### src/rtl/pcs_rx_receive_if.sv
// Bundles the synchronization-side inputs and GMII-side outputs of the PCS receive block.
interface pcs_rx_receive_if;
    logic       SYNC_STATUS;
    logic [9:0] RX_CODE_GROUP;
    logic [7:0] RXD;
    logic       RX_DV;
    logic       RX_ER;
    logic       RECEIVING;

    modport master (
        output SYNC_STATUS,
        output RX_CODE_GROUP,
        input  RXD,
        input  RX_DV,
        input  RX_ER,
        input  RECEIVING
    );

    modport slave (
        input  SYNC_STATUS,
        input  RX_CODE_GROUP,
        output RXD,
        output RX_DV,
        output RX_ER,
        output RECEIVING
    );
endinterface

### src/rtl/pcs_rx_receive.sv
// 1000BASE-X PCS receive path: 8b/10b decode plus a reduced receive state machine
// driving registered GMII-side RXD/RX_DV/RX_ER/RECEIVING.
//
// state           | meaning
// ----------------+----------------------------------------------------------
// LINK_FAILED     | no code-group alignment; all outputs held low
// WAIT_FOR_K      | hunting for a K28.5 comma
// RX_K            | K28.5 seen; expecting the idle data octet (D16.2 / D5.6)
// IDLE_D          | complete idle ordered set seen; /S/ may start a packet
// START_OF_PACKET | /S/ accepted; preamble octet 0x55 presented
// RECEIVE         | in packet; data octets forwarded
// TRI_RRI         | /T/ seen; absorbing /R/ until the next comma
module pcs_rx_receive #(
    parameter bit IDLE_CHECK = 1'b1
) (
    input  logic              CLK,
    input  logic              RESET,
    pcs_rx_receive_if.slave   rx
);

    localparam logic [2:0] LINK_FAILED     = 3'd0;
    localparam logic [2:0] WAIT_FOR_K      = 3'd1;
    localparam logic [2:0] RX_K            = 3'd2;
    localparam logic [2:0] IDLE_D          = 3'd3;
    localparam logic [2:0] START_OF_PACKET = 3'd4;
    localparam logic [2:0] RECEIVE         = 3'd5;
    localparam logic [2:0] TRI_RRI         = 3'd6;

    logic [2:0] state, state_nxt;
    logic [7:0] rxd_nxt;
    logic       rx_dv_nxt, rx_er_nxt, receiving_nxt;

    logic [5:0] g6;
    logic [3:0] g4;
    logic [4:0] edcba;
    logic [2:0] hgf;
    logic       v6, v4, k28_6, alt7;
    logic       is_data, is_k28_5, is_s, is_t, is_r, k_x7;
    logic [7:0] dec;

    assign g6 = rx.RX_CODE_GROUP[9:4];
    assign g4 = rx.RX_CODE_GROUP[3:0];

    // 6b -> 5b lookup, both running-disparity columns; K28 flagged separately
    always_comb begin
        edcba = 5'd0;
        v6    = 1'b1;
        k28_6 = 1'b0;
        case (g6)
            6'b100111, 6'b011000: edcba = 5'd0;
            6'b011101, 6'b100010: edcba = 5'd1;
            6'b101101, 6'b010010: edcba = 5'd2;
            6'b110001:            edcba = 5'd3;
            6'b110101, 6'b001010: edcba = 5'd4;
            6'b101001:            edcba = 5'd5;
            6'b011001:            edcba = 5'd6;
            6'b111000, 6'b000111: edcba = 5'd7;
            6'b111001, 6'b000110: edcba = 5'd8;
            6'b100101:            edcba = 5'd9;
            6'b010101:            edcba = 5'd10;
            6'b110100:            edcba = 5'd11;
            6'b001101:            edcba = 5'd12;
            6'b101100:            edcba = 5'd13;
            6'b011100:            edcba = 5'd14;
            6'b010111, 6'b101000: edcba = 5'd15;
            6'b011011, 6'b100100: edcba = 5'd16;
            6'b100011:            edcba = 5'd17;
            6'b010011:            edcba = 5'd18;
            6'b110010:            edcba = 5'd19;
            6'b001011:            edcba = 5'd20;
            6'b101010:            edcba = 5'd21;
            6'b011010:            edcba = 5'd22;
            6'b111010, 6'b000101: edcba = 5'd23;
            6'b110011, 6'b001100: edcba = 5'd24;
            6'b100110:            edcba = 5'd25;
            6'b010110:            edcba = 5'd26;
            6'b110110, 6'b001001: edcba = 5'd27;
            6'b001110:            edcba = 5'd28;
            6'b101110, 6'b010001: edcba = 5'd29;
            6'b011110, 6'b100001: edcba = 5'd30;
            6'b101011, 6'b010100: edcba = 5'd31;
            6'b001111, 6'b110000: begin
                edcba = 5'd28;
                v6    = 1'b0;
                k28_6 = 1'b1;
            end
            default:              v6 = 1'b0;
        endcase
    end

    // 4b -> 3b lookup; alt7 marks the A7 pattern that doubles as the K.x.7 suffix
    always_comb begin
        hgf  = 3'd0;
        v4   = 1'b1;
        alt7 = 1'b0;
        case (g4)
            4'b1011, 4'b0100: hgf = 3'd0;
            4'b1001:          hgf = 3'd1;
            4'b0101:          hgf = 3'd2;
            4'b1100, 4'b0011: hgf = 3'd3;
            4'b1101, 4'b0010: hgf = 3'd4;
            4'b1010:          hgf = 3'd5;
            4'b0110:          hgf = 3'd6;
            4'b1110, 4'b0001: hgf = 3'd7;
            4'b0111, 4'b1000: begin
                hgf  = 3'd7;
                alt7 = 1'b1;
            end
            default:          v4 = 1'b0;
        endcase
    end

    // A7 after the 6b codes of 23/27/29/30 is a control group, never data;
    // K30.7 and every K28.y other than K28.5 fall through as invalid.
    assign k_x7     = v6 && alt7 && (edcba == 5'd23 || edcba == 5'd27 ||
                                     edcba == 5'd29 || edcba == 5'd30);
    assign is_k28_5 = k28_6 && (g4 == 4'b1010 || g4 == 4'b0101);
    assign is_s     = k_x7 && (edcba == 5'd27);
    assign is_t     = k_x7 && (edcba == 5'd29);
    assign is_r     = k_x7 && (edcba == 5'd23);
    assign is_data  = v6 && v4 && !k_x7;
    assign dec      = {hgf, edcba};

    // Next state and next registered outputs; sync loss overrides everything
    always_comb begin
        state_nxt     = state;
        rxd_nxt       = 8'h00;
        rx_dv_nxt     = 1'b0;
        rx_er_nxt     = 1'b0;
        receiving_nxt = 1'b0;
        if (!rx.SYNC_STATUS) begin
            state_nxt = LINK_FAILED;
        end else begin
            case (state)
                LINK_FAILED: state_nxt = WAIT_FOR_K;
                WAIT_FOR_K: begin
                    if (is_k28_5) state_nxt = RX_K;
                end
                RX_K: begin
                    if (is_data && (dec == 8'h50 || dec == 8'hC5)) begin
                        state_nxt = IDLE_D;
                    end else if (!IDLE_CHECK && is_s) begin
                        state_nxt     = START_OF_PACKET;
                        rxd_nxt       = 8'h55;
                        rx_dv_nxt     = 1'b1;
                        receiving_nxt = 1'b1;
                    end else begin
                        state_nxt = WAIT_FOR_K;
                    end
                end
                IDLE_D: begin
                    if (is_k28_5) begin
                        state_nxt = RX_K;
                    end else if (is_s) begin
                        state_nxt     = START_OF_PACKET;
                        rxd_nxt       = 8'h55;
                        rx_dv_nxt     = 1'b1;
                        receiving_nxt = 1'b1;
                    end else begin
                        state_nxt = WAIT_FOR_K;
                    end
                end
                START_OF_PACKET, RECEIVE: begin
                    if (is_data) begin
                        state_nxt     = RECEIVE;
                        rxd_nxt       = dec;
                        rx_dv_nxt     = 1'b1;
                        receiving_nxt = 1'b1;
                    end else if (is_t) begin
                        state_nxt = TRI_RRI;
                    end else if (is_k28_5) begin
                        state_nxt = RX_K;
                        rx_er_nxt = 1'b1;
                    end else begin
                        // invalid or out-of-place control group: flag and keep receiving
                        state_nxt     = RECEIVE;
                        rx_dv_nxt     = 1'b1;
                        rx_er_nxt     = 1'b1;
                        receiving_nxt = 1'b1;
                    end
                end
                TRI_RRI: begin
                    if (is_k28_5)  state_nxt = RX_K;
                    else if (!is_r) state_nxt = WAIT_FOR_K;
                end
                default: state_nxt = LINK_FAILED;
            endcase
        end
    end

    // State and output registers with asynchronous active-low clear
    always_ff @(posedge CLK or negedge RESET) begin
        if (!RESET) begin
            state        <= LINK_FAILED;
            rx.RXD       <= 8'h00;
            rx.RX_DV     <= 1'b0;
            rx.RX_ER     <= 1'b0;
            rx.RECEIVING <= 1'b0;
        end else begin
            state        <= state_nxt;
            rx.RXD       <= rxd_nxt;
            rx.RX_DV     <= rx_dv_nxt;
            rx.RX_ER     <= rx_er_nxt;
            rx.RECEIVING <= receiving_nxt;
        end
    end

endmodule

### src/flat_wrapper.sv
// flat-port wrapper written by rule: the top's interface ports become plain ports
module pcs_rx_receive_flat 
#(
    parameter bit IDLE_CHECK = 1'b1
)
  (CLK, RESET, rx_SYNC_STATUS, rx_RX_CODE_GROUP, rx_RXD, rx_RX_DV, rx_RX_ER, rx_RECEIVING);
  pcs_rx_receive_if rx_i ();
  input  logic CLK;
  input  logic RESET;
  input wire logic [$bits(rx_i.SYNC_STATUS)-1:0] rx_SYNC_STATUS;
  input wire logic [$bits(rx_i.RX_CODE_GROUP)-1:0] rx_RX_CODE_GROUP;
  output wire logic [$bits(rx_i.RXD)-1:0] rx_RXD;
  output wire logic [$bits(rx_i.RX_DV)-1:0] rx_RX_DV;
  output wire logic [$bits(rx_i.RX_ER)-1:0] rx_RX_ER;
  output wire logic [$bits(rx_i.RECEIVING)-1:0] rx_RECEIVING;
  assign rx_i.SYNC_STATUS = rx_SYNC_STATUS;
  assign rx_i.RX_CODE_GROUP = rx_RX_CODE_GROUP;
  assign rx_RXD = rx_i.RXD;
  assign rx_RX_DV = rx_i.RX_DV;
  assign rx_RX_ER = rx_i.RX_ER;
  assign rx_RECEIVING = rx_i.RECEIVING;
  pcs_rx_receive #(.IDLE_CHECK(IDLE_CHECK)) u_core (.CLK(CLK), .RESET(RESET), .rx(rx_i));
endmodule
### config.mk
export PLATFORM = asap7
export DESIGN_NAME = pcs_rx_receive_flat
export DESIGN_NICKNAME = d
export VERILOG_FILES = /design/src/rtl/pcs_rx_receive_if.sv /design/src/rtl/pcs_rx_receive.sv /design/src/flat_wrapper.sv
export SDC_FILE = /design/constraint.sdc
export NUM_CORES = 1
export LEC_CHECK = 0
export BUFFER_PORTS_ARGS = -buffer_cell BUFx3_ASAP7_75t_R
export CORE_ASPECT_RATIO = 0.8
export CORE_MARGIN = 2.5
export CORE_UTILIZATION = 46
export CORNER = TC
export DETAILED_ROUTE_END_ITERATION = 10
export PLACE_DENSITY_LB_ADDON = 0.15
export SKIP_LAST_GASP = 1
export SYNTH_ARGS = -nofsm -noshare
export SYNTH_HDL_FRONTEND = slang
export SYNTH_SLANG_ARGS = --single-unit
### constraint.sdc
# times in ps, capacitances in fF
create_clock -name CLK -period 289 [get_ports CLK]
set_input_delay 43.35 -clock CLK [delete_from_list [all_inputs] [get_ports CLK]]
set_output_delay 43.35 -clock CLK [all_outputs]
set_load 0.5 [all_outputs]
==> impl_results.md, run 1 <==
- Post-synth top cells: 22 x AND3x1, 22 x INVx1, 18 x AND2x2
- Later-pin clock latency in the skew report: 40 ps
- HPWL Detailed: just over 500 µm
- WL M2: 253 µm
- Total gr overflow: 0
- Clock root cell: BUFx2
- Row cnt: 23
- Worst Tran Pin Value: 51.12 ps
- Simple-Gate Fraction of Synth Area: 32.23%
- CP peak stage delay: 51 ps
- Status: finished clean
- Routed WL per cell: between 1.5 and 2 µm
- Die height: ~12 µm
- Post-synthesis adder-cell area fraction: 0.5117%
- Max Freq: 3573 MHz
- Cell-by-cell trace of the critical path: BUFx3 -> BUFx3 -> AND4x1 -> OAI21x1 -> AND3x1 -> OR4x1 -> OA211x2 -> OR5x1 -> INVx2
- Synth Warn #: 1
- Sequential area share after synthesis: about a fifth
- Initial Utilization: around 50%
- Post-DP Area: 32.78 µm²
- Setup Skew: 2.926 ps
- Layout cell share with drive strength beyond 1: 47.97%
- Fin crit share: 96.85%
- Hold WC Path Type: in2async
- Post-route ant nets: 0
- Postcts setup bufs: 0
- Largest net degree at the start of global routing: 15
- Crit path DAT: 303 ps
- Post-synthesis compound-gate area fraction: 34.85%
- CTS tree: done
- Yosys top cell area share: 19.22%
- CP most frequent cell: BUFx3
- RSZ-0062 raised after global routing: no
- Count of final setup violators: 0
- Max_slew headroom: 84.02%
- XOR/XNOR Fraction of Synth Area: 1.251%
- DR top layer: M5
- Final wirelength: 607 µm
- Total vias in the final route: between 2000 and 2500
- Synthesized area per cell: 0.1176 µm²
- Worst-path clk slew: 21 ps
- DR vias/cell: between 6 and 7
- Synth Flop Type: DFFASRHQNx1
- Global Route Usage Sum: 4.589%
- N_diodes: 0
- H-tree depth: 1
- Clk buf depth: 2
- Crit Path Category: in2reg
- Worst Setup End Kind: flip-flop
- First-pass GRT wire length: 983 µm
- Initial DRT Pass Iterations: 4
- Core area: 51.31 µm²
- Final Cell Area: about 33 µm²
- Number of max-cap violations: 0
- CP startpoint kind: input pin
- Tmin final: roughly 280 ps
- Sum Neg Setup Slack: 0 ps
- M4 wire length: between 70 and 80 µm
- Crit-path max FO: 14
- Final weighted congestion in routability-driven placement: between 0.5 and 0.6
- Die area: 155.9 µm²
- Mapped Area: 25.65 µm²
- # nets final: 310
- Largest family of logic cells by synthesized area: compound AO/OA/AOI/OAI gates
- PD cells: 4725 mW/mm²
- Critical Path RT: 312 ps
- Peak VDD IR: ~0.0021 V
- Slowest CP cell: OR5x1
- Cells after Synth: 218
- Final Core Density: between 60 and 70%
- Die W: between 10 and 15 µm
- Final WS setup: 9.103 ps
- Synth cell types: 45
- Vias in the first global route: 2122
- Max-slew violation count: 0
- Ranking of synthesized cells by area: DFFASRHQNx1 19%, AND3x1 7.5%, AND2x2 6.1%
- Initial drt markers: 109
- Total CTS buffers: 3
- Leak Pwr: 28.31 nW
- Ys async rst share: 100.0%
- Fin. Hold Viols: 0
- I/O pins: 24
- Port Buffers: 23
- Dpl ws: -37.89 ps
- Area Growth Syn to Fin: 29.28%
- Area leader, netlist: DFFASRHQNx1
- FILL cells: 304
- Clock sinks: 13
- DRC: 0
- WL M3: roughly 260 µm
- Synthesized flop and latch total: 13
## cell families after synthesis
logic type               Yosys count
AO/OA/AOI/OAI                     71
XOR/XNOR                           2
adder cells (fa/ha/maj)            1
buffers and inverters             43
flip-flops                        13
other                              1
AND/OR/NAND/NOR                   87
## worst max-delay path: cells and delay by family
family	cells	cell delay [ps]
simple gates	4	137
buf+inv	3	69
compound gates	2	51
## area by class of cell
class / instances / area (µm²) / area share [%]
Multi-Input combinational cell: 161 / 17.66 / 53.25
Timing Repair Buffer: 79 / 7.130 / 21.50
Sequential cell: 13 / 4.928 / 14.86
Tap cell: 46 / 1.341 / 4.046
Inverter: 26 / 1.239 / 3.738
Tie cell: 13 / 0.5686 / 1.715
Clock buffer: 4 / 0.2916 / 0.8795
## timing repair
action,4_1_cts,5_1_grt
gates resized for setup,0,1
hold buffers,1,0
setup endpoints to repair,0,1
hold endpoints to repair,13,0
## worst paths after layout
| check | start | end | slack, ps | cells after the start |
|---|---|---|---|---|
| max | rx_RX_CODE_GROUP[6] | u_core.rx.RX_ER | 9 | 9 |
| min | RESET | u_core.rx.RXD[1] | 11 | 2 |
| max reg2reg | u_core.state[1] | u_core.state[1] | 35 | 7 |
| min reg2reg | u_core.state[2] | u_core.state[1] | 94 | 3 |
| max in group asynchronous | RESET | u_core.rx.RXD[4] | 262 | 2 |
| min in group CLK | rx_SYNC_STATUS | u_core.rx.RX_DV | 21 | 2 |
## cell usage in the layout (no fill, tap or decap), drive strengths merged, types with 8 or more instances in the layout
cell	count
AND2	20
AND3	22
AND4	14
AO21	17
BUF	83
DFFASRHQN	13
INV	26
NOR2	8
OA21	12
TIEHI	13
## metrics by stage
stage                     total power [mW]  hold slack (ps)  cells
final                               0.1566            10.74    342
after global routing                0.1620            11.19    342
after CTS                           0.1561            11.41    342
after detailed placement            0.1268            43.52    337
after global placement              0.1267            43.16    337
after floorplan                    0.09872            22.19    230
## layer usage
layer  vias to the layer above  GRT usage [%]
M2                        1229          12.26
M7                           -              0
M3                         172          8.123
M6                           0              0
M1                         955              -
M5                           0         0.9927
M4                           8         0.7098
## sequential cells by signal, indices dropped and copies added (netlist names)
name,count
u_core.rx.RXD,8
u_core.rx.RX_DV,1
u_core.rx.RX_ER,1
u_core.state,3
## report_power, final
| group | switching [mW] | internal, mW | leakage, nW |
|---|---|---|---|
| registers | 0.00108 | 0.0315 | 1.85 |
| clock network | 0.0156 | 0.0140 | 0.273 |
| logic | 0.0465 | 0.0478 | 26.2 |
| total | 0.0632 | 0.0934 | 28.3 |
No activity file was read; power rests on OpenSTA's default activity.
==> run 2, diff against run 1 <==
--- a/config.mk
+++ b/config.mk
@@ -10,6 +10,7 @@
 export CORE_MARGIN = 2.5
 export CORE_UTILIZATION = 46
 export CORNER = TC
+export CTS_BUF_LIST = BUFx16f_ASAP7_75t_R
 export DETAILED_ROUTE_END_ITERATION = 10
 export PLACE_DENSITY_LB_ADDON = 0.15
 export SKIP_LAST_GASP = 1
==> run 2 against run 1 <==
- critical path depth unchanged
- via count decreased by 0.42%
- register-to-register slack barely moved
- flip-flop and latch count stayed put
- worst setup slack worse by 3.5 ps
- clock skew fell by 1.7 ps
- utilization is 1.6 points higher
==> impl_results.md, run 2 (synthesized netlist as in run 1, its figures left out) <==
- First-pass GRT wire length: 995 µm
- R2R setup slack: roughly 36 ps
- Max-slew violation count: 0
- Multi-input combinational cell area: 17.66 µm²
- I/O pins: 24
- Crit path DAT: 298 ps
- Later-pin clock latency in the skew report: 35 ps
- Critical Path Start: rx_RX_CODE_GROUP[8]
- Fin crit share: 98.07%
- Largest register FFs: 8
- RSZ-0062 raised after global routing: no
- Commonest cells after routing, fill and taps aside: 71 x BUFx3, 22 x AND3x1, 20 x INVx1
- Core area: ~51 µm²
- Delay-heaviest family, CP: compound AO/OA/AOI/OAI gates
- Area Growth Syn to Fin: 32.41%
- Register area: 4.928 µm²
- Top reg by flops: u_core.rx.RXD
- CP startpoint kind: input pin
- Cell-by-cell trace of the critical path: BUFx3 -> BUFx6f -> NOR2x1 -> AO222x2 -> AO221x1 -> OR4x1 -> AO211x2 -> AO21x1 -> AOI21x1
- Slowest CP cell: AO222x2
- Count of final setup violators: 0
- Worst Setup End Kind: flip-flop
- Vias in the first global route: 2131
- Clock root cell: BUFx16f
- Number of max-cap violations: 0
- Routed WL per cell: 1.801 µm
- Port Buffers: 23
- Row cnt: 23
- Worst-path clk slew: approximately 8.2 ps
- CTS tree: done
- Total gr overflow: 0
- # nets final: 309
- Critical Path RT: 304 ps
- Die area: 155.9 µm²
- DRC: 0
- Final Core Density: between 60% and 70%
- Max_slew headroom: about 84%
- Crit-path max FO: 11
- N_diodes: 0
- Initial Utilization: approximately half
- FILL cells: roughly 300
- Final weighted congestion in routability-driven placement: 0.5531
- Hold_ws: about 6.7 ps
- Die height: 11.68 µm
- HPWL Detailed: 505.6 µm
- Worst r2r src: u_core.state[1]
- Hold WC Path Type: in2async
- Largest regs: u_core.rx.RXD: 8 flops, u_core.state: 3 flops
- Status: finished clean
- Total CTS buffers: 3
- Fin. Hold Viols: 0
- Layout cell share with drive strength beyond 1: 48.14%
- CP peak stage delay: 52 ps
- Max Freq: 3528 MHz
- Initial DRT Pass Iterations: 4
- Buffer and inverter count on the worst path: 2
- Commonest non-fill, non-tap cell in the layout: BUFx3
- H-tree depth: 1
- Peak VDD IR: 0.005685 V
- Crit Path Category: in2reg
- Leak Pwr: 29.78 nW
- Final wirelength: 614 µm
- Total vias in the final route: between 2000 and 2500
- Setup Skew: 1.221 ps
- Tmin final: 283.4 ps
- Post-route ant nets: 0
- Clock sinks: 13
- Global Route Usage Sum: under 10%
- Hold-fix buffers, CTS: 0
- Finished Layout Cells: 341
- Placed cells: roughly 340
- Die W: 13.35 µm
- PD cells: 6560 mW/mm²
- Worst Tran Pin Value: 52.34 ps
- Largest net degree at the start of global routing: 15
- Clk buf depth: 2
- DR vias/cell: 6.903
- Initial drt markers: 75
-- run 2: changes by cell type in the layout (fill, tap and decap cells not counted) --
cell / change
INVx1: -1
BUFx4f: +2
INVx3: +1
BUFx6f: +1
INVx2: +1
BUFx16f: +3
BUFx3: -3
BUFx2: -5
-- run 2: final timing paths --
| path | endpoint | cells after the start |
|---|---|---|
| setup reg to reg | u_core.state[1] | 7 |
| max in group asynchronous | u_core.state[1] | 1 |
| hold reg to reg | u_core.state[1] | 3 |
| min in group CLK | u_core.rx.RX_DV | 2 |
| setup / recovery | u_core.state[1] | 9 |
| hold / removal | u_core.rx.RXD[1] | 1 |
-- run 2: worst register-to-register path: stages (launching register included) --
cell and delay, ps:
DFFASRHQNx1 62, INVx1 20, NAND2x1 13, OR5x1 49, OR3x1 32, AO211x2 24
AO21x1 21, AOI21x1 12
-- run 2: per-stage QoR --
step	instance area (µm²)	total power, mW	setup WS [ps]	TNS, ps
3_3_place_gp	32.78	0.1267	-36.73	-335.8
3_5_place_dp	32.78	0.1268	-37.89	-347.6
2_1_floorplan	26.17	0.09872	-2.016	-3.245
5_1_grt	33.96	0.2294	0.7973	0
6_report	33.96	0.2227	5.578	0
4_1_cts	33.80	0.2218	3.429	0
-- run 2: cell type report --
class                      instances  area share [%]
clock buffer                       3           2.834
clock inverter                     1          0.1288
inverter                          26           3.778
multi-input combinational        161           52.00
sequential                        13           14.51
tap                               46           3.950
tie                               13           1.675
timing repair buffer              78           21.12
-- run 2: timing repair --
action,in CTS,in global routing
setup endpoints to repair,1,3
setup buffers,0,0
resized for setup,1,7
-- run 2: layer usage --
metal	part of all wire, %	vias up	routed length [µm]	GRT usage [%]
M1	-	953	-	-
M2	42	1235	260	12.33
M3	44	155	271	8.298
M4	11	11	69	0.8872
M5	2.1	0	13	1.071
M6	0	0	0	0
M7	0	-	0	0
-- run 2: where the power goes --
part           internal [mW]  switching (mW)  total [mW]
clock network         0.0722          0.0226      0.0948
registers             0.0320         0.00107      0.0331
logic                 0.0481          0.0467      0.0949
total                  0.152          0.0704       0.223
==> run 3, diff against run 2 <==
--- a/config.mk
+++ b/config.mk
@@ -6,9 +6,11 @@
 export NUM_CORES = 1
 export LEC_CHECK = 0
 export BUFFER_PORTS_ARGS = -buffer_cell BUFx3_ASAP7_75t_R
+export CELL_PAD_IN_SITES_DETAIL_PLACEMENT = 1
+export CELL_PAD_IN_SITES_GLOBAL_PLACEMENT = 1
 export CORE_ASPECT_RATIO = 0.8
 export CORE_MARGIN = 2.5
-export CORE_UTILIZATION = 46
+export CORE_UTILIZATION = 42
 export CORNER = TC
 export CTS_BUF_LIST = BUFx16f_ASAP7_75t_R
 export DETAILED_ROUTE_END_ITERATION = 10
==> run 3 against run 2 <==
- utilization down 8.8 points
- die area up 5.6%
- non-clock buffer count down 3
- sequential share of layout area up 0.11 points
- routed wire length up 10%
- clock power about the same
- first-iteration DRC count up 20%
- count of clock-buffer cells in the layout unchanged
- register-to-register slack worse by 2 ps
- flip-flop and latch count unchanged
- worst hold slack better by 0.45 ps
- via count up 1.4%
- highest routed layer unchanged
==> impl_results.md, run 3 (synthesized netlist as in run 1, its figures left out) <==
- Max Freq: 3537 MHz
- DR vias/cell: 6.980
- FILL cells: between 400 and 500
- Finished Layout Cells: 342
- Row cnt: 25
- Dpl ws: -34.38 ps
- Hold WC Path Type: in2async
- Clock sinks: 13
- Peak VDD IR: 0.002518 V
- Crit-path max FO: 8
- Total CTS buffers: 3
- Final Cell Area: 33.69 µm²
- PD cells: about 6600 mW/mm²
- CP startpoint kind: input pin
- Max-slew violation count: 0
- First-pass GRT wire length: 1133 µm
- Die height: 11.99 µm
- Crit path DAT: 299 ps
- Pwr Total: roughly 220 µW
- Initial DRT Pass Iterations: 4
- Top Usage Layer GRT: M2
- Worst-path clk slew: 8 ps
- Clock root cell: BUFx16f
- Critical Path RT: 306 ps
- Later-pin clock latency in the skew report: 35 ps
- Fin crit share: 97.84%
- Largest regs: u_core.rx.RXD: 8 flops, u_core.state: 3 flops
- Leak Pwr: 29.47 nW
- M4 usage: less than 1%
- Commonest cells after routing, fill and taps aside: 70 x BUFx3, 22 x AND3x1, 21 x INVx1
- Top reg by flops: u_core.rx.RXD
- Worst Setup End Kind: flip-flop
- Setup Skew: ~1.2 ps
- Final WS setup: between 6 and 7 ps
- Hold-fix buffers, CTS: 0
- H-tree depth: 1
- DRC: 0
- P_sw: 70.74 µW
- Final wirelength: 678 µm
- Crit Path Category: in2reg
- Die area: 164.7 µm²
- Total vias in the final route: between 2000 and 2500
- Part of the power in registers: between 10% and 20%
- I/O pins: 24
- Core area: approximately 60 µm²
- Status: finished clean
- Clk buf depth: 2
- Layout cell share with drive strength beyond 1: 47.26%
- Fin. Hold Viols: 0
- Total gr overflow: 0
- Postcts setup bufs: 0
- Tmin final: 282.8 ps
- Initial Utilization: 43.70%
- N_diodes: 0
- Comb power frac: 42.3%
- Placed cells: 338
- M3 Usage GRT: 9.094%
- Commonest non-fill, non-tap cell in the layout: BUFx3
- CTS tree: done
- Sum Neg Setup Slack: 0 ps
- Largest register FFs: 8
- Worst Tran Pin Value: between 40 and 50 ps
- Initial drt markers: 90
- Pint: 150.9 µW
- Count of final setup violators: 0
- Global Route Usage Sum: under 10%
- Port Buffers: 23
- Post-DP Area: 32.63 µm²
- Net Sw Frac: 31.91%
- Largest net degree at the start of global routing: 14
- RSZ-0062 raised after global routing: yes
- Vias in the first global route: 2253
- M2 Use GR: 12.82%
- Final weighted congestion in routability-driven placement: 0.5738
- Die W: 13.74 µm
- Clk pwr share: 42.8%
- # nets final: 306
- PostCTS Resize Cnt: 0
- Post-route ant nets: 0
- Number of max-cap violations: 0
- Reg2Reg Depth: 7
- HPWL Detailed: about 560 µm
- Routed WL per cell: roughly 2 µm
- Area Growth Syn to Fin: 31.38%
- Max_slew headroom: 85.10%
run 3: power by group through the flow:
stage / Sequential [mW] / Clock (mW) / Combinational (mW)
global placement: 0.0335 / 0 / 0.0921
CTS: 0.0330 / 0.0953 / 0.0931
detailed placement: 0.0334 / 0 / 0.0929
finish: 0.0331 / 0.0949 / 0.0937
floorplan: 0.0341 / 0 / 0.0646
global route: 0.0330 / 0.0985 / 0.0981
run 3: path summary, 6_finish.rpt:
kind	startpoint	to	slack, ps
hold reg to reg	u_core.state[2]	u_core.state[1]	97
setup reg to reg	u_core.state[1]	u_core.state[1]	34
min in group CLK	rx_SYNC_STATUS	u_core.state[0]	31
setup / recovery	rx_RX_CODE_GROUP[4]	u_core.rx.RX_ER	6
max in group asynchronous	RESET	u_core.rx.RXD[6]	271
hold / removal	RESET	u_core.rx.RXD[0]	7
run 3: metrics by stage:
step           utilization (%)  hold WS, ps
6_report                 57.42        7.114
5_1_grt                  57.42        9.177
4_1_cts                  57.32        7.257
3_5_place_dp             55.60        43.58
3_3_place_gp             55.60        43.33
2_1_floorplan                -        22.19
run 3: worst max-delay path, cell delays in order:
cell and delay [ps]:
BUFx3 20, INVx2 21, AND4x1 40, OAI22x1 17
AND3x1 20, OR4x1 36, OA211x2 38, OR5x1 52
INVx2 9
run 3: area by class of cell:
type                       instances  area (µm²)  area share, %
timing repair buffer              75       6.823          20.25
clock inverter                     1     0.04374         0.1298
multi-input combinational        161       17.66          52.40
sequential                        13       4.928          14.63
inverter                          26       1.254          3.721
tap                               50       1.458          4.327
tie                               13      0.5686          1.688
clock buffer                       3      0.9623          2.856
run 3: per-layer routing:
metal	vias to the layer above	share of wire [%]	wire, µm
M1	947	-	-
M2	1318	45	307
M3	111	45	304
M4	11	6.8	46
M5	0	2.8	19
M6	0	0	0
M7	-	0	0
